**src/rtl/elink_trig_align_ctrl_pkg.sv**
```systemverilog
// Shared definitions for the trigger elink word-alignment logic:
// the state encoding, the default header byte and the default frame length.
package elink_trig_pkg;

  typedef enum logic [1:0] {
    ST_SEARCH = 2'd0,
    ST_SLIP   = 2'd1,
    ST_VERIFY = 2'd2,
    ST_LOCKED = 2'd3
  } state_e;

  localparam logic [7:0] DEFAULT_HEADER    = 8'hAF;
  localparam int         DEFAULT_FRAME_LEN = 8;

endpackage

```
**src/rtl/elink_trig_align_ctrl_if.sv**
```systemverilog
// Bundle of the word stream from the unroller and the alignment/lock status
// returned by the controller.
//
// Flow semantics: there is no valid/ready pair on this link. data_in carries
// one word on every rising clock edge and is always consumed; enable gates
// the controller as a whole. All status signals are registered and change
// only on the rising edge; bitslip and frame_start are single-cycle pulses.
interface elink_trig_align_ctrl_if;
  logic        enable;
  logic [7:0]  data_in;
  logic        bitslip;
  logic [2:0]  slip_count;
  logic        locked;
  logic        frame_start;
  logic [7:0]  word_idx;
  logic [15:0] hdr_err_cnt;
  logic [1:0]  state;

  // Source of the word stream and consumer of the status
  modport master (
    output enable, data_in,
    input  bitslip, slip_count, locked, frame_start, word_idx, hdr_err_cnt, state
  );

  // The alignment controller
  modport slave (
    input  enable, data_in,
    output bitslip, slip_count, locked, frame_start, word_idx, hdr_err_cnt, state
  );
endinterface

```
**src/rtl/elink_trig_align_ctrl_frame_counter.sv**
```systemverilog
// Modulo-FRAME_LEN word position counter. idx_o is the position of the word
// sampled on the previous edge; at_hdr_o flags that the word now being
// sampled sits at the header position (the next index wraps to 0).
module elink_frame_counter
  import elink_trig_pkg::*;
#(
  parameter int FRAME_LEN = DEFAULT_FRAME_LEN
) (
  input  logic       clk,
  input  logic       rst,
  input  logic       clr_i,
  output logic [7:0] idx_o,
  output logic       at_hdr_o
);

  localparam logic [7:0] LAST_IDX = 8'(FRAME_LEN - 1);

  logic [7:0] idx_q, idx_d;

  // Clear wins; otherwise advance and wrap at the end of the frame
  always_comb begin
    idx_d = idx_q + 8'd1;
    if (clr_i || idx_q == LAST_IDX) begin
      idx_d = '0;
    end
  end

  // Position register
  always_ff @(posedge clk) begin
    if (rst) begin
      idx_q <= '0;
    end else begin
      idx_q <= idx_d;
    end
  end

  assign idx_o    = idx_q;
  assign at_hdr_o = (idx_q == LAST_IDX);

endmodule

```
**src/rtl/elink_trig_align_ctrl.sv**
```systemverilog
// Word-alignment and lock controller for the trigger elink unroller. Hunts
// for the header byte, bit-slips the unroller when a whole frame goes by
// without one, verifies the header period before declaring lock and counts
// header errors once locked.
module elink_trig_align_ctrl
  import elink_trig_pkg::*;
#(
  parameter logic [7:0] HEADER     = DEFAULT_HEADER,
  parameter int         FRAME_LEN  = DEFAULT_FRAME_LEN,
  parameter int         LOCK_GOOD  = 4,
  parameter int         UNLOCK_BAD = 3,
  parameter int         SLIP_WAIT  = 4
) (
  input logic               clk,
  input logic               rst,
  elink_trig_align_ctrl_if.slave bus
);

  localparam logic [7:0] MISS_LAST = 8'(FRAME_LEN - 1);
  localparam logic [3:0] WAIT_LAST = 4'(SLIP_WAIT - 1);
  localparam logic [3:0] GOOD_LAST = 4'(LOCK_GOOD - 1);
  localparam logic [3:0] BAD_LAST  = 4'(UNLOCK_BAD - 1);

  state_e      state_q, state_d;
  logic [7:0]  miss_q, miss_d;
  logic [3:0]  wait_q, wait_d;
  logic [3:0]  good_q, good_d;
  logic [3:0]  bad_q, bad_d;
  logic        bitslip_q, bitslip_d;
  logic [2:0]  slip_cnt_q, slip_cnt_d;
  logic        locked_q;
  logic        fs_q, fs_d;
  logic [15:0] hdr_err_cnt_q, hdr_err_cnt_d;

  logic        hit;
  logic        at_hdr;
  logic        fc_clr;
  logic [7:0]  word_idx;

  assign hit = (bus.data_in == HEADER);

  // The frame position only runs while staying in VERIFY/LOCKED; entering
  // VERIFY from SEARCH, or leaving either state, restarts it at the header.
  assign fc_clr = !((state_q == ST_VERIFY || state_q == ST_LOCKED) &&
                    (state_d == ST_VERIFY || state_d == ST_LOCKED));

  elink_frame_counter #(
    .FRAME_LEN (FRAME_LEN)
  ) u_frame_counter (
    .clk      (clk),
    .rst      (rst),
    .clr_i    (fc_clr),
    .idx_o    (word_idx),
    .at_hdr_o (at_hdr)
  );

  // State register
  always_ff @(posedge clk) begin
    if (rst) begin
      state_q <= ST_SEARCH;
    end else begin
      state_q <= state_d;
    end
  end

  // Next-state decision; a low enable forces SEARCH ahead of any transition
  always_comb begin
    state_d = state_q;
    if (!bus.enable) begin
      state_d = ST_SEARCH;
    end else begin
      case (state_q)
        ST_SEARCH: begin
          if (hit) begin
            state_d = (LOCK_GOOD == 1) ? ST_LOCKED : ST_VERIFY;
          end else if (miss_q == MISS_LAST) begin
            state_d = ST_SLIP;
          end
        end
        ST_SLIP: begin
          if (wait_q == WAIT_LAST) state_d = ST_SEARCH;
        end
        ST_VERIFY: begin
          if (at_hdr) begin
            if (!hit)                    state_d = ST_SEARCH;
            else if (good_q == GOOD_LAST) state_d = ST_LOCKED;
          end
        end
        ST_LOCKED: begin
          if (at_hdr && !hit && bad_q == BAD_LAST) state_d = ST_SEARCH;
        end
        default: state_d = ST_SEARCH;
      endcase
    end
  end

  // Counter updates and next values of the registered pulses/status
  always_comb begin
    miss_d        = '0;
    wait_d        = '0;
    good_d        = '0;
    bad_d         = '0;
    bitslip_d     = 1'b0;
    fs_d          = 1'b0;
    slip_cnt_d    = slip_cnt_q;
    hdr_err_cnt_d = hdr_err_cnt_q;
    if (bus.enable) begin
      case (state_q)
        ST_SEARCH: begin
          if (hit) begin
            good_d = 4'd1;
          end else if (miss_q == MISS_LAST) begin
            bitslip_d  = 1'b1;
            slip_cnt_d = slip_cnt_q + 3'd1;
          end else begin
            miss_d = miss_q + 8'd1;
          end
        end
        ST_SLIP: begin
          if (wait_q != WAIT_LAST) wait_d = wait_q + 4'd1;
        end
        ST_VERIFY: begin
          good_d = good_q;
          if (at_hdr && hit && good_q != GOOD_LAST) good_d = good_q + 4'd1;
        end
        ST_LOCKED: begin
          bad_d = bad_q;
          if (at_hdr) begin
            if (hit) begin
              bad_d = '0;
              fs_d  = 1'b1;
            end else begin
              bad_d = (bad_q == BAD_LAST) ? 4'd0 : bad_q + 4'd1;
              if (hdr_err_cnt_q != 16'hFFFF) hdr_err_cnt_d = hdr_err_cnt_q + 16'd1;
            end
          end
        end
        default: ;
      endcase
    end
  end

  // Counter and output registers
  always_ff @(posedge clk) begin
    if (rst) begin
      miss_q        <= '0;
      wait_q        <= '0;
      good_q        <= '0;
      bad_q         <= '0;
      bitslip_q     <= 1'b0;
      slip_cnt_q    <= '0;
      locked_q      <= 1'b0;
      fs_q          <= 1'b0;
      hdr_err_cnt_q <= '0;
    end else begin
      miss_q        <= miss_d;
      wait_q        <= wait_d;
      good_q        <= good_d;
      bad_q         <= bad_d;
      bitslip_q     <= bitslip_d;
      slip_cnt_q    <= slip_cnt_d;
      locked_q      <= (state_d == ST_LOCKED);
      fs_q          <= fs_d;
      hdr_err_cnt_q <= hdr_err_cnt_d;
    end
  end

  assign bus.bitslip     = bitslip_q;
  assign bus.slip_count  = slip_cnt_q;
  assign bus.locked      = locked_q;
  assign bus.frame_start = fs_q;
  assign bus.word_idx    = word_idx;
  assign bus.hdr_err_cnt = hdr_err_cnt_q;
  assign bus.state       = state_q;

endmodule
```
**src/flat_wrapper.sv**
```systemverilog
// flat-port wrapper written by rule: the top's interface ports become plain ports
module elink_trig_align_ctrl_flat import elink_trig_pkg::*;
#(
  parameter logic [7:0] HEADER     = DEFAULT_HEADER,
  parameter int         FRAME_LEN  = DEFAULT_FRAME_LEN,
  parameter int         LOCK_GOOD  = 4,
  parameter int         UNLOCK_BAD = 3,
  parameter int         SLIP_WAIT  = 4
)
  (clk, rst, bus_enable, bus_data_in, bus_bitslip, bus_slip_count, bus_locked, bus_frame_start, bus_word_idx, bus_hdr_err_cnt, bus_state);
  elink_trig_align_ctrl_if bus_i ();
  input logic clk;
  input logic rst;
  input wire logic [$bits(bus_i.enable)-1:0] bus_enable;
  input wire logic [$bits(bus_i.data_in)-1:0] bus_data_in;
  output wire logic [$bits(bus_i.bitslip)-1:0] bus_bitslip;
  output wire logic [$bits(bus_i.slip_count)-1:0] bus_slip_count;
  output wire logic [$bits(bus_i.locked)-1:0] bus_locked;
  output wire logic [$bits(bus_i.frame_start)-1:0] bus_frame_start;
  output wire logic [$bits(bus_i.word_idx)-1:0] bus_word_idx;
  output wire logic [$bits(bus_i.hdr_err_cnt)-1:0] bus_hdr_err_cnt;
  output wire logic [$bits(bus_i.state)-1:0] bus_state;
  assign bus_i.enable = bus_enable;
  assign bus_i.data_in = bus_data_in;
  assign bus_bitslip = bus_i.bitslip;
  assign bus_slip_count = bus_i.slip_count;
  assign bus_locked = bus_i.locked;
  assign bus_frame_start = bus_i.frame_start;
  assign bus_word_idx = bus_i.word_idx;
  assign bus_hdr_err_cnt = bus_i.hdr_err_cnt;
  assign bus_state = bus_i.state;
  elink_trig_align_ctrl #(.HEADER(HEADER), .FRAME_LEN(FRAME_LEN), .LOCK_GOOD(LOCK_GOOD), .UNLOCK_BAD(UNLOCK_BAD), .SLIP_WAIT(SLIP_WAIT)) u_core (.clk(clk), .rst(rst), .bus(bus_i));
endmodule
```
**config.mk**
```make
export PLATFORM = ihp-sg13g2
export DESIGN_NAME = elink_trig_align_ctrl_flat
export DESIGN_NICKNAME = d
export VERILOG_FILES = /design/src/rtl/elink_trig_align_ctrl_pkg.sv /design/src/rtl/elink_trig_align_ctrl_if.sv /design/src/rtl/elink_trig_align_ctrl_frame_counter.sv /design/src/rtl/elink_trig_align_ctrl.sv /design/src/flat_wrapper.sv
export SDC_FILE = /design/constraint.sdc
export NUM_CORES = 1
export LEC_CHECK = 0
export ABC_AREA = 1
export BUFFER_PORTS_ARGS = -buffer_cell sg13g2_buf_2
export CAP_MARGIN = 15
export CORE_UTILIZATION = 55
export CTS_CLUSTER_DIAMETER = 30
export DETAILED_ROUTE_END_ITERATION = 8
export HOLD_SLACK_MARGIN = 0.12
export PLACE_DENSITY_LB_ADDON = 0.25
export SLEW_MARGIN = 20
export SYNTH_ARGS = -nofsm -noshare
export SYNTH_HDL_FRONTEND = slang
export SYNTH_SLANG_ARGS = --single-unit
```
**constraint.sdc**
```tcl
create_clock -name clk -period 1.85 [get_ports clk]
set_input_delay 0.0925 -clock clk [delete_from_list [all_inputs] [get_ports clk]]
set_output_delay 0.0925 -clock clk [all_outputs]
set_load 0.02 [all_outputs]
```
==> impl_results.md, run 1 <==
* Outcome: finished, final reports clean
* Post-detail-place hpwl at 6075 um
* Number of buffers on the longest clock path at 2
* Leakage power summed over all cells at 187.2 nW
* Clock buffer count from CTS at 9
* Share of total power consumed by net switching at 0.1317
* DR WL/cell at 18.28 um
* Worst r2r src: u_core.bus.hdr_err_cnt[0]$_SDFFE_PP0P_
* FF+latch count, synth at 52
* Total net switching power at 0.2600 mW
* Maximum number of pins on one net before global-route repair at 9
* Clk sinks at 52
* Final WL at 7807 um
* P&R area growth vs syn at 19.92%
* Number of detailed-route iterations in the first pass at 4
* Gate power share at 0.019
* Part of the Yosys area used for sequential elements at 0.5377
* Power per cell area at 347.5 nW/um^2
* Most common cell after layout, fill and taps aside: sg13g2_tiehi
* Max-slew headroom at 0.8234
* R2R Path End: u_core.bus.hdr_err_cnt[5]$_SDFFE_PP0P_
* Share of power burned in registers at 0.769
* Core Region at 8361 um^2
* Pint at 1.714 mW
* Root buffer cell: sg13g2_buf_4
* H-tree levels at 3
* Average via count per standard cell at 5.131
* F_max at 0.5777 GHz
* Starting density of the core at 0.5666
* Pwr Total at 1.974 mW
* Non-filler cells, final at 427
* Worst Skew at 0.004301 ns
* Iteration-0 DRC count of the detailed router at 137
* Count of maximum capacitance violations at 0
* Final antenna-violating net count at 0
* Critical Setup Path Class: flip-flop to flip-flop
* Standard-cell row count at 24
* Portion of the clock cycle consumed by the worst path in the final layout at 0.9356
* Max Transition Viols Final at 0
* Share of post-route cells with drive strength above 1 at 0.1569
* Crit start category: flip-flop
* Cell total after placement at 407
* Post-CTS clock slew at the launch and capture registers of the worst setup and hold paths at 0.05 ns
* Summed negative setup slack over all endpoints at 0 ns
* Most used cells in the layout excluding fill and tap cells: sg13g2_tiehi, sg13g2_dfrbpq_1, sg13g2_inv_1
* Req. time, crit path at 1.96 ns
* Final setup violation count at 0
* Number of input and output port buffers inserted at 42
* Die boundary width at 127.8 um
* Max rail drop VDD at 3.371 mV
* Die area at 16340 um^2
* FILL cells at 427
* Setup slack on the worst flop-to-flop path at 0.12 ns
* Clock tree from TritonCTS: built
* Mean instance size in the synthesized netlist at 15.14 um^2
* Min-Delay Path Depth at 6
* Hold path startpoint: bus_data_in[4]
* Via count at 2191
* YS warnings at 1
* Taps Inserted at 0
* Pins over their fanout limit at 0
* Global placer's final weighted congestion at 0.4766
* Post-synth design cell area at 4737 um^2
* WHS Endpoint: u_core.good_q[0]$_SDFFE_PP0P_
* Y dimension of the die at 127.8 um
* Combined flip-flop and latch cell area at 2549 um^2
* Top-level port count at 43
* Antenna violations before repair at 0
* Area of the multi-input gates at 1847 um^2
* Worst hold path type: input port to flip-flop
* Insertion delay of the later-clocked pin in the worst-skew pair at 0.23 ns
* Wire length of the first global-routing pass at 12720 um
* Number of global-route vias before repair at 2203
* R2r worst-path depth at 12
* Sort of element at the end of the critical path: flip-flop
* CP max FO at 7
* Fin. Hold Viols at 0
* Slew at the pin with the worst max-slew slack at 0.4429 ns
* Number of DRC violations after detailed routing at 0
* Shortest clock period the worst path allows after layout at 1.731 ns
* Final global-route overflow total at 0
* Final-stage net count at 436
* Total global routing track utilization at 0.06904
* Antenna cell count at 0
* Number of distinct library cell variants in the gate-level netlist after synthesis at 27
* Clock share of power at 0.213
* Post-synthesis instance total at 313
* Arrival time of data at the critical path endpoint at 1.84 ns
[worst max path at each step]
stage	start	depth (start not counted)	slack, ns	to
3_5_place_dp	u_core.bus.hdr_err_cnt[1]$_SDFFE_PP0P_	12	0.14	u_core.bus.hdr_err_cnt[5]$_SDFFE_PP0P_
6_report	u_core.bus.hdr_err_cnt[0]$_SDFFE_PP0P_	12	0.12	u_core.bus.hdr_err_cnt[5]$_SDFFE_PP0P_
5_1_grt	u_core.bus.hdr_err_cnt[0]$_SDFFE_PP0P_	12	-0.03	u_core.bus.hdr_err_cnt[5]$_SDFFE_PP0P_
2_1_floorplan	u_core.bus.hdr_err_cnt[1]$_SDFFE_PP0P_	12	0.38	u_core.bus.hdr_err_cnt[8]$_SDFFE_PP0P_
4_1_cts	u_core.bus.hdr_err_cnt[1]$_SDFFE_PP0P_	12	0.12	u_core.bus.hdr_err_cnt[5]$_SDFFE_PP0P_
3_3_place_gp	u_core.bus.hdr_err_cnt[1]$_SDFFE_PP0P_	12	0.23	u_core.bus.hdr_err_cnt[5]$_SDFFE_PP0P_
[Yosys cell counts]
cell / number / area, um^2
sg13g2_a21oi_1: 23 / 208.7
sg13g2_tiehi: 1 / 7.258
sg13g2_nand3_1: 15 / 136.1
sg13g2_buf_8: 2 / 47.17
sg13g2_inv_2: 1 / 7.258
sg13g2_nand3b_1: 1 / 12.70
sg13g2_a22oi_1: 2 / 21.70
sg13g2_nor2_2: 2 / 21.77
sg13g2_nor3_1: 27 / 244.9
sg13g2_a221oi_1: 1 / 14.52
sg13g2_o21ai_1: 6 / 54.43
sg13g2_a21o_1: 1 / 12.70
sg13g2_inv_1: 45 / 244.9
sg13g2_nor2_1: 47 / 341.1
sg13g2_buf_4: 1 / 14.52
sg13g2_nand4_1: 4 / 43.55
sg13g2_nor2b_1: 8 / 72.58
sg13g2_nand2_1: 47 / 341.1
sg13g2_nor3_2: 3 / 48.99
sg13g2_nand2_2: 6 / 65.32
sg13g2_dfrbpq_1: 52 / 2547
sg13g2_nor4_1: 4 / 43.55
sg13g2_xnor2_1: 6 / 87.09
sg13g2_buf_1: 3 / 21.77
sg13g2_nand2b_1: 2 / 18.14
sg13g2_and4_1: 1 / 14.52
sg13g2_nor4_2: 2 / 43.55
[final cells by class]
cell class	instances	share of cell area
sequential	52	0.4487
timing repair buffer	56	0.08847
multi-input combinational	208	0.3251
clock buffer	9	0.02300
clock inverter	4	0.003833
inverter	46	0.04439
tie	52	0.06643
[power by group through the flow]
stage               Clock, mW  Combinational, mW  Sequential (mW)
floorplan                   0             0.0238             1.54
global placement            0             0.0320             1.54
detailed placement          0             0.0329             1.54
CTS                     0.444             0.0354             1.52
global route            0.486             0.0431             1.51
finish                  0.419             0.0372             1.52
[worst max-delay path, stage by stage, from the launching register on]
cell and delay, ns:
sg13g2_dfrbpq_1 0.22, sg13g2_nand2_2 0.09, sg13g2_nor3_2 0.17, sg13g2_nand4_1 0.21, sg13g2_nor3_2 0.14, sg13g2_nand3_1 0.15
sg13g2_nor3_2 0.11, sg13g2_nand3_1 0.11, sg13g2_buf_2 0.13, sg13g2_buf_1 0.12, sg13g2_nand2_1 0.06, sg13g2_nand2_1 0.05
sg13g2_a21oi_1 0.07
[sequential cells by signal (all words and copies together) (netlist names)]
name                          cells
u_core.bus.frame_start            1
u_core.u_frame_counter.idx_o      8
u_core.bus.bitslip                1
u_core.miss_q                     8
u_core.bus.locked                 1
u_core.bus.slip_count             3
u_core.wait_q                     4
u_core.bus.state                  2
u_core.bus.hdr_err_cnt           16
u_core.good_q                     4
u_core.bad_q                      4
[timing repair]
item | 4_1_cts | 5_1_grt
setup endpoints to repair | 0 | 8
setup buffers | 0 | 5
hold buffers | 2 | 0
resized for setup | 0 | 2
hold endpoints to repair | 4 | 0
[metrics by stage]
stage          instance area [um^2]  setup slack, ns    util  hold slack, ns
2_1_floorplan                  5108           0.3802       -          0.2296
3_3_place_gp                   5456           0.2327  0.6526          0.2616
3_5_place_dp                   5456           0.1391  0.6526          0.2594
4_1_cts                        5641           0.1214  0.6747          0.2219
5_1_grt                        5681         -0.03136  0.6795          0.2585
6_report                       5681           0.1191  0.6795          0.2380
[metal layers]
layer   track usage  up-vias  wire, um
Metal5            0        -         0
Metal3       0.1033       32      3168
Metal4            0        0       118
Metal2       0.1823      937      4520
Metal1            -     1222         -
[logic make-up (layout without fill, tap and decap cells)]
| logic type | count (synthesis) | after routing | share of synthesized area |
|---|---|---|---|
| and+or+nand+nor | 169 | 169 | 0.3056 |
| DFF | 52 | 52 | 0.5377 |
| buffers and inverters | 52 | 115 | 0.07086 |
| AOI/OAI and AO/OA | 33 | 33 | 0.06586 |
| xor gates and xnor gates | 6 | 6 | 0.01838 |
| other | 1 | 52 | 0.001532 |
No activity file was read; power rests on OpenSTA's default activity.
==> run 2, diff against run 1 <==
--- a/config.mk
+++ b/config.mk
@@ -8,7 +8,8 @@
 export ABC_AREA = 1
 export BUFFER_PORTS_ARGS = -buffer_cell sg13g2_buf_2
 export CAP_MARGIN = 15
-export CORE_UTILIZATION = 55
+export CORE_MARGIN = 22
+export CORE_UTILIZATION = 25
 export CTS_CLUSTER_DIAMETER = 30
 export DETAILED_ROUTE_END_ITERATION = 8
 export HOLD_SLACK_MARGIN = 0.12
==> impl_results.md, run 2 (synthesis results as in run 1) <==
* Most used cells in the layout excluding fill and tap cells: sg13g2_dfrbpq_1, sg13g2_tiehi, sg13g2_inv_1
* H-tree levels at 3 (unchanged)
* Max rail drop VDD at 5.616 mV (+67%)
* Number of input and output port buffers inserted at 42 (unchanged)
* Y dimension of the die at 181.7 um (+42%)
* Share of power burned in registers at 0.761 (-0.008)
* Final global-route overflow total at 0 (unchanged)
* Starting density of the core at 0.2536 (-0.3130)
* Number of buffers on the longest clock path at 2 (unchanged)
* Taps Inserted at 0 (unchanged)
* Leakage power summed over all cells at 816.2 nW (+340%)
* Slew at the pin with the worst max-slew slack at 0.4555 ns (+0.01257 ns)
* Final WL at 8082 um (+3.5%)
* Worst Setup Slack, final at 0.1825 ns (+0.06340 ns)
* Critical Setup Path Class: flip-flop to flip-flop
* Count of maximum capacitance violations at 0 (unchanged)
* Power per cell area at 349.2 nW/um^2 (+0.49%)
* Insertion delay of the later-clocked pin in the worst-skew pair at 0.24 ns (about the same)
* Core Region at 18680 um^2 (+120%)
* Clock share of power at 0.221 (+0.008)
* Global placer's final weighted congestion at 0.4859 (+2.0%)
* Outcome: finished, final reports clean
* Via count at 2145 (-2.1%)
* Standard-cell row count at 36 (+50%)
* Pins over their fanout limit at 0 (unchanged)
* Fin. Hold Viols at 0 (unchanged)
* Worst setup path start: u_core.bus.hdr_err_cnt[0]$_SDFFE_PP0P_
* Shortest clock period the worst path allows after layout at 1.668 ns (-0.06340 ns)
* Final setup violation count at 0 (unchanged)
* F_max at 0.5997 GHz (+3.8%)
* Final antenna-violating net count at 0 (unchanged)
* Maximum number of pins on one net before global-route repair at 9 (unchanged)
* Req. time, crit path at 1.96 ns (about the same)
* Die area at 33000 um^2 (+100%)
* Gate power share at 0.018 (about the same)
* Portion of the clock cycle consumed by the worst path in the final layout at 0.9014 (-0.03427)
* Antenna cell count at 0 (unchanged)
* DR WL/cell at 18.80 um (+2.8%)
* Pwr Total at 1.993 mW (+0.97%)
* Post-placement worst setup slack at 0.1493 ns (+0.01015 ns)
* Number of global-route vias before repair at 2209 (+0.27%)
* Max Transition Viols Final at 0 (unchanged)
* Die boundary width at 181.7 um (+42%)
* CP max FO at 6 (-1)
* Clk sinks at 52 (unchanged)
* Max-slew headroom at 0.8183 (-0.005013)
* Clock buffer count from CTS at 9 (unchanged)
* Antenna violations before repair at 0 (unchanged)
* Final-stage net count at 439 (+0.69%)
* Post-detail-place hpwl at 6366 um (+4.8%)
* Worst hold path type: input port to flip-flop
* P&R area growth vs syn at 20.49%
* FILL cells at 1291 (+200%)
* Worst r2r src: u_core.bus.hdr_err_cnt[0]$_SDFFE_PP0P_
* Clock tree from TritonCTS: built
* Number of detailed-route iterations in the first pass at 4 (unchanged)
* Sort of element at the end of the critical path: flip-flop
* Wire length of the first global-routing pass at 13080 um (+2.8%)
* Total net switching power at 0.2795 mW (+7.5%)
* Root buffer cell: sg13g2_buf_4
* Largest register FFs at 16 (unchanged)
* Arrival time of data at the critical path endpoint at 1.78 ns (-0.06 ns)
* Post-CTS clock slew at the launch and capture registers of the worst setup and hold paths at 0.05 ns (about the same)
* Hold path startpoint: bus_data_in[6]
* Number of DRC violations after detailed routing at 0 (unchanged)
* Share of total power consumed by net switching at 0.1402 (+0.008495)
* Top-level port count at 43 (unchanged)
* Iteration-0 DRC count of the detailed router at 34 (-75%)
* Crit start category: flip-flop
* Share of post-route cells with drive strength above 1 at 0.1558 (-0.001095)
* Total global routing track utilization at 0.03481 (-0.03423)
* Average via count per standard cell at 4.988 (-2.8%)
* Worst Skew at 0.007454 ns (+0.003153 ns)
* Pint at 1.713 mW (about the same)
-- run 2: power by group through the flow --
stage | clock network [mW] | registers (mW) | logic [mW]
after floorplan | 0 | 1.54 | 0.0238
after global placement | 0 | 1.54 | 0.0328
after detailed placement | 0 | 1.54 | 0.0329
after CTS | 0.471 | 1.51 | 0.0357
after global routing | 0.515 | 1.51 | 0.0430
final | 0.440 | 1.52 | 0.0368
-- run 2: stage by stage --
stage	hold slack [ns]	cells	setup TNS, ns	instance area [um^2]	util
finish	0.2349	430	0	5708	0.3056
global route	0.2294	430	-0.02529	5708	0.3056
CTS	0.2277	423	0	5648	0.3024
detailed placement	0.2592	408	0	5463	0.2924
global placement	0.2554	408	0	5463	0.2924
floorplan	0.2296	364	0	5108	-
-- run 2: what timing repair did --
action                     in CTS  in global routing
hold buffers                    2                  0
gates resized for setup         0                  3
setup buffers                   0                  7
setup endpoints to repair       0                 13
hold endpoints to repair        4                  0
-- run 2: layer usage --
metal	GRT usage	wire [um]	up-vias	part of all wire
Metal2	0.08961	4723	907	0.58
Metal1	-	-	1230	-
Metal5	0	0	-	0
Metal4	0	23	0	0.0028
Metal3	0.05379	3335	8	0.41
-- run 2: worst max-delay path, stage by stage, from the launching register on --
cell and delay (ns):
sg13g2_dfrbpq_1 0.23, sg13g2_nand2_2 0.09, sg13g2_nor3_2 0.14, sg13g2_nand4_1 0.20
sg13g2_nor3_2 0.14, sg13g2_nand3_1 0.14, sg13g2_nor3_2 0.11, sg13g2_nand3_1 0.15
sg13g2_buf_4 0.12, sg13g2_buf_1 0.09, sg13g2_nand3_1 0.04, sg13g2_nand2_1 0.05
sg13g2_nor2_1 0.05
-- run 2: worst paths after layout --
| path | end | slack [ns] | depth (start not counted) |
|---|---|---|---|
| setup reg to reg | u_core.bus.hdr_err_cnt[1]$_SDFFE_PP0P_ | 0.18 | 12 |
| hold reg to reg | u_core.wait_q[0]$_SDFF_PP0_ | 0.27 | 1 |
| hold / removal | u_core.good_q[0]$_SDFFE_PP0P_ | 0.23 | 6 |
| setup / recovery | u_core.bus.hdr_err_cnt[1]$_SDFFE_PP0P_ | 0.18 | 12 |
-- run 2: cell type report --
class / instances / area, um^2 / share of cell area
Clock inverter: 4 / 21.77 / 0.003814
Clock buffer: 9 / 130.6 / 0.02289
Multi-Input combinational cell: 208 / 1847 / 0.3236
Tie cell: 52 / 377.4 / 0.06612
Sequential cell: 52 / 2547 / 0.4463
Timing Repair Buffer: 59 / 531.6 / 0.09313
Inverter: 46 / 252.2 / 0.04418
==> run 3, diff against run 2 <==
--- a/config.mk
+++ b/config.mk
@@ -8,11 +8,13 @@
 export ABC_AREA = 1
 export BUFFER_PORTS_ARGS = -buffer_cell sg13g2_buf_2
 export CAP_MARGIN = 15
-export CORE_MARGIN = 22
+export CELL_PAD_IN_SITES_DETAIL_PLACEMENT = 1
+export CELL_PAD_IN_SITES_GLOBAL_PLACEMENT = 1
+export CORE_MARGIN = 20
 export CORE_UTILIZATION = 25
 export CTS_CLUSTER_DIAMETER = 30
 export DETAILED_ROUTE_END_ITERATION = 8
-export HOLD_SLACK_MARGIN = 0.12
+export HOLD_SLACK_MARGIN = 0.06
 export PLACE_DENSITY_LB_ADDON = 0.25
 export SLEW_MARGIN = 20
 export SYNTH_ARGS = -nofsm -noshare
==> impl_results.md, run 3 (synthesis results as in run 1) <==
* DR WL/cell at 20.39 um (+8.5%)
* Insertion delay of the later-clocked pin in the worst-skew pair at 0.24 ns (about the same)
* Gate power share at 0.017 (about the same)
* Clk sinks at 52 (unchanged)
* Fin. Hold Viols at 0 (unchanged)
* Busiest layer in global routing: Metal2
* R2r worst-path depth at 12 (unchanged)
* Min-Delay Path Depth at 3 (-3)
* R2R Path End: u_core.bus.hdr_err_cnt[4]$_SDFFE_PP0P_
* Slew at the pin with the worst max-slew slack at 0.4639 ns (+0.008386 ns)
* Max-slew headroom at 0.8150 (-0.003345)
* Worst path most repeated cell: sg13g2_nor3_2
* Taps Inserted at 0 (unchanged)
* Number of buffers on the longest clock path at 2 (unchanged)
* Crit start category: flip-flop
* CP max FO at 7 (+1)
* Worst r2r src: u_core.bus.hdr_err_cnt[1]$_SDFFE_PP0P_
* Metal4 routing resource usage after global routing at 0 (unchanged)
* Worst Setup Slack, final at 0.1317 ns (-0.05077 ns)
* Leakage power summed over all cells at 752.4 nW (-7.8%)
* Wire length of the first global-routing pass at 14000 um (+7.0%)
* Outcome: finished, final reports clean
* Core Region at 18160 um^2 (-2.8%)
* Cell with the biggest individual delay on the critical path: sg13g2_dfrbpq_1
* Count of maximum capacitance violations at 0 (unchanged)
* Number of detailed-route iterations in the first pass at 4 (unchanged)
* Final global-route overflow total at 0 (unchanged)
* Max Transition Viols Final at 0 (unchanged)
* Clock buffer count from CTS at 9 (unchanged)
* Grt Metal3 use at 0.06099 (+0.007198)
* Sort of element at the end of the critical path: flip-flop
* Core Util, Final at 0.3123 (+0.006732)
* Non-filler cells, final at 428 (-0.47%)
* Hold path startpoint: bus_enable
* Clock tree from TritonCTS: built
* Antenna cell count at 0 (unchanged)
* Final antenna-violating net count at 0 (unchanged)
* Standard-cell row count at 35 (-2.8%)
* Via count at 2180 (+1.6%)
* Pins over their fanout limit at 0 (unchanged)
* Final WL at 8729 um (+8.0%)
* Y dimension of the die at 177.7 um (-2.2%)
* P&R area growth vs syn at 19.72%
* Cell total after placement at 408 (unchanged)
* Starting density of the core at 0.2608 (+0.007246)
* Pint at 1.710 mW (-0.14%)
* Pwr Total at 1.993 mW (about the same)
* Post-detail-place hpwl at 6900 um (+8.4%)
* Antenna violations before repair at 0 (unchanged)
* Area of the multi-input gates at 1847 um^2 (unchanged)
* Setup slack on the worst flop-to-flop path at 0.13 ns (-0.05 ns)
* Number of input and output port buffers inserted at 42 (unchanged)
* Share of post-route cells with drive strength above 1 at 0.1589 (+0.003065)
* Total global routing track utilization at 0.03910 (+0.004290)
* Number of DRC violations after detailed routing at 0 (unchanged)
* Most used cells in the layout excluding fill and tap cells: sg13g2_dfrbpq_1, sg13g2_tiehi, sg13g2_inv_1
* Top-level port count at 43 (unchanged)
* Die boundary width at 177.7 um (-2.2%)
* Metal2 Resource Use GR at 0.09994 (+0.01033)
* Critical Setup Path Class: flip-flop to flip-flop
* Req. time, crit path at 1.98 ns (+0.02 ns)
* Worst Skew at 0.006408 ns (-0.001046 ns)
* Share of total power consumed by net switching at 0.1414 (+0.001214)
* WHS Endpoint: u_core.bus.slip_count[0]$_SDFFE_PP0P_
* Arrival time of data at the critical path endpoint at 1.84 ns (+0.06 ns)
* Max stage delay on crit path at 0.22 ns (about the same)
* Total net switching power at 0.2819 mW (+0.86%)
* Global placer's final weighted congestion at 0.4823 (-0.74%)
* Die area at 31560 um^2 (-4.4%)
* Worst hold path type: input port to flip-flop
* Portion of the clock cycle consumed by the worst path in the final layout at 0.9288 (+0.02745)
* H-tree levels at 3 (unchanged)
* FILL cells at 1380 (+6.9%)
* F_max at 0.5820 GHz (-3.0%)
* Iteration-0 DRC count of the detailed router at 45 (+32%)
* Clock share of power at 0.222 (about the same)
* Root buffer cell: sg13g2_buf_4
* Post-CTS clock slew at the launch and capture registers of the worst setup and hold paths at 0.05 ns (about the same)
* Final setup violation count at 0 (unchanged)
* Number of global-route vias before repair at 2318 (+4.9%)
* Post-placement worst setup slack at 0.1063 ns (-0.04294 ns)
* Largest register FFs at 16 (unchanged)
* Hold slack final at 0.08219 ns (-0.1527 ns)
* Final-stage net count at 437 (-0.46%)
* Critical Path, Cell by Cell: nand2_2 -> nor3_2 -> nand4_1 -> buf_2 -> nor3_2 -> nand3_1 -> nor3_2 -> nand3_1 -> buf_2 -> buf_1 -> a21oi_1 -> nor2_1
* Maximum number of pins on one net before global-route repair at 9 (unchanged)
* Max rail drop VDD at 6.947 mV (+24%)
* Power per cell area at 351.4 nW/um^2 (+0.64%)
* Shortest clock period the worst path allows after layout at 1.718 ns (+0.05077 ns)
* Combined flip-flop and latch cell area at 2547 um^2 (unchanged)
* Average via count per standard cell at 5.093 (+2.1%)
* Share of power burned in registers at 0.761 (about the same)
## run 3: changes by cell type in the layout (fill, tap and decap cells not counted)
cell,change
sg13g2_dlygate4sd3_1,-2
sg13g2_buf_1,-1
sg13g2_buf_2,+2
sg13g2_buf_4,-1
## run 3: layout make-up
cell class                 instances  share of cell area
clock buffer                       9             0.02303
clock inverter                     4            0.003839
inverter                          46             0.04447
multi-input combinational        208              0.3257
sequential                        52              0.4491
tie                               52             0.06654
timing repair buffer              57             0.08733
## run 3: stage by stage
stage	cell area, um^2	setup TNS (ns)
6_report	5672	0
5_1_grt	5672	-0.1206
4_1_cts	5616	0
3_5_place_dp	5463	0
3_3_place_gp	5463	0
2_1_floorplan	5108	0
## run 3: worst max path at each step
stage                                                start                                endpoint  slack, ns  cells after the start
floorplan           u_core.bus.hdr_err_cnt[1]$_SDFFE_PP0P_  u_core.bus.hdr_err_cnt[8]$_SDFFE_PP0P_       0.38                     12
global placement    u_core.bus.hdr_err_cnt[1]$_SDFFE_PP0P_  u_core.bus.hdr_err_cnt[6]$_SDFFE_PP0P_       0.21                     11
detailed placement  u_core.bus.hdr_err_cnt[2]$_SDFFE_PP0P_  u_core.bus.hdr_err_cnt[5]$_SDFFE_PP0P_       0.11                     11
CTS                 u_core.bus.hdr_err_cnt[2]$_SDFFE_PP0P_  u_core.bus.hdr_err_cnt[4]$_SDFFE_PP0P_       0.09                     11
global route        u_core.bus.hdr_err_cnt[0]$_SDFFE_PP0P_  u_core.bus.hdr_err_cnt[5]$_SDFFE_PP0P_      -0.03                     12
finish              u_core.bus.hdr_err_cnt[1]$_SDFFE_PP0P_  u_core.bus.hdr_err_cnt[4]$_SDFFE_PP0P_       0.13                     12
## run 3: per-layer routing
metal   wire [um]  share of wire
Metal2       4984           0.57
Metal3       3700           0.42
Metal4         33         0.0038
Metal5         11         0.0013
## run 3: worst max-delay path, delay by kind of cell, from the launching register on
| kind | cells | cell delay, ns |
|---|---|---|
| flops | 1 | 0.22 |
| compound gates | 1 | 0.06 |
| buf+inv | 3 | 0.35 |
| simple gates | 8 | 0.97 |
## run 3: what timing repair did
item / CTS / global route
hold buffers: 0 / 0
endpoints found under the setup margin: 0 / 14
gates resized for setup: 0 / 2
setup buffers: 0 / 7
## run 3: power by group through the flow
stage / Combinational [mW] / Clock, mW / Sequential (mW)
3_5_place_dp: 0.0337 / 0 / 1.54
5_1_grt: 0.0407 / 0.511 / 1.51
4_1_cts: 0.0337 / 0.472 / 1.51
2_1_floorplan: 0.0238 / 0 / 1.54
3_3_place_gp: 0.0333 / 0 / 1.54
6_report: 0.0343 / 0.443 / 1.52
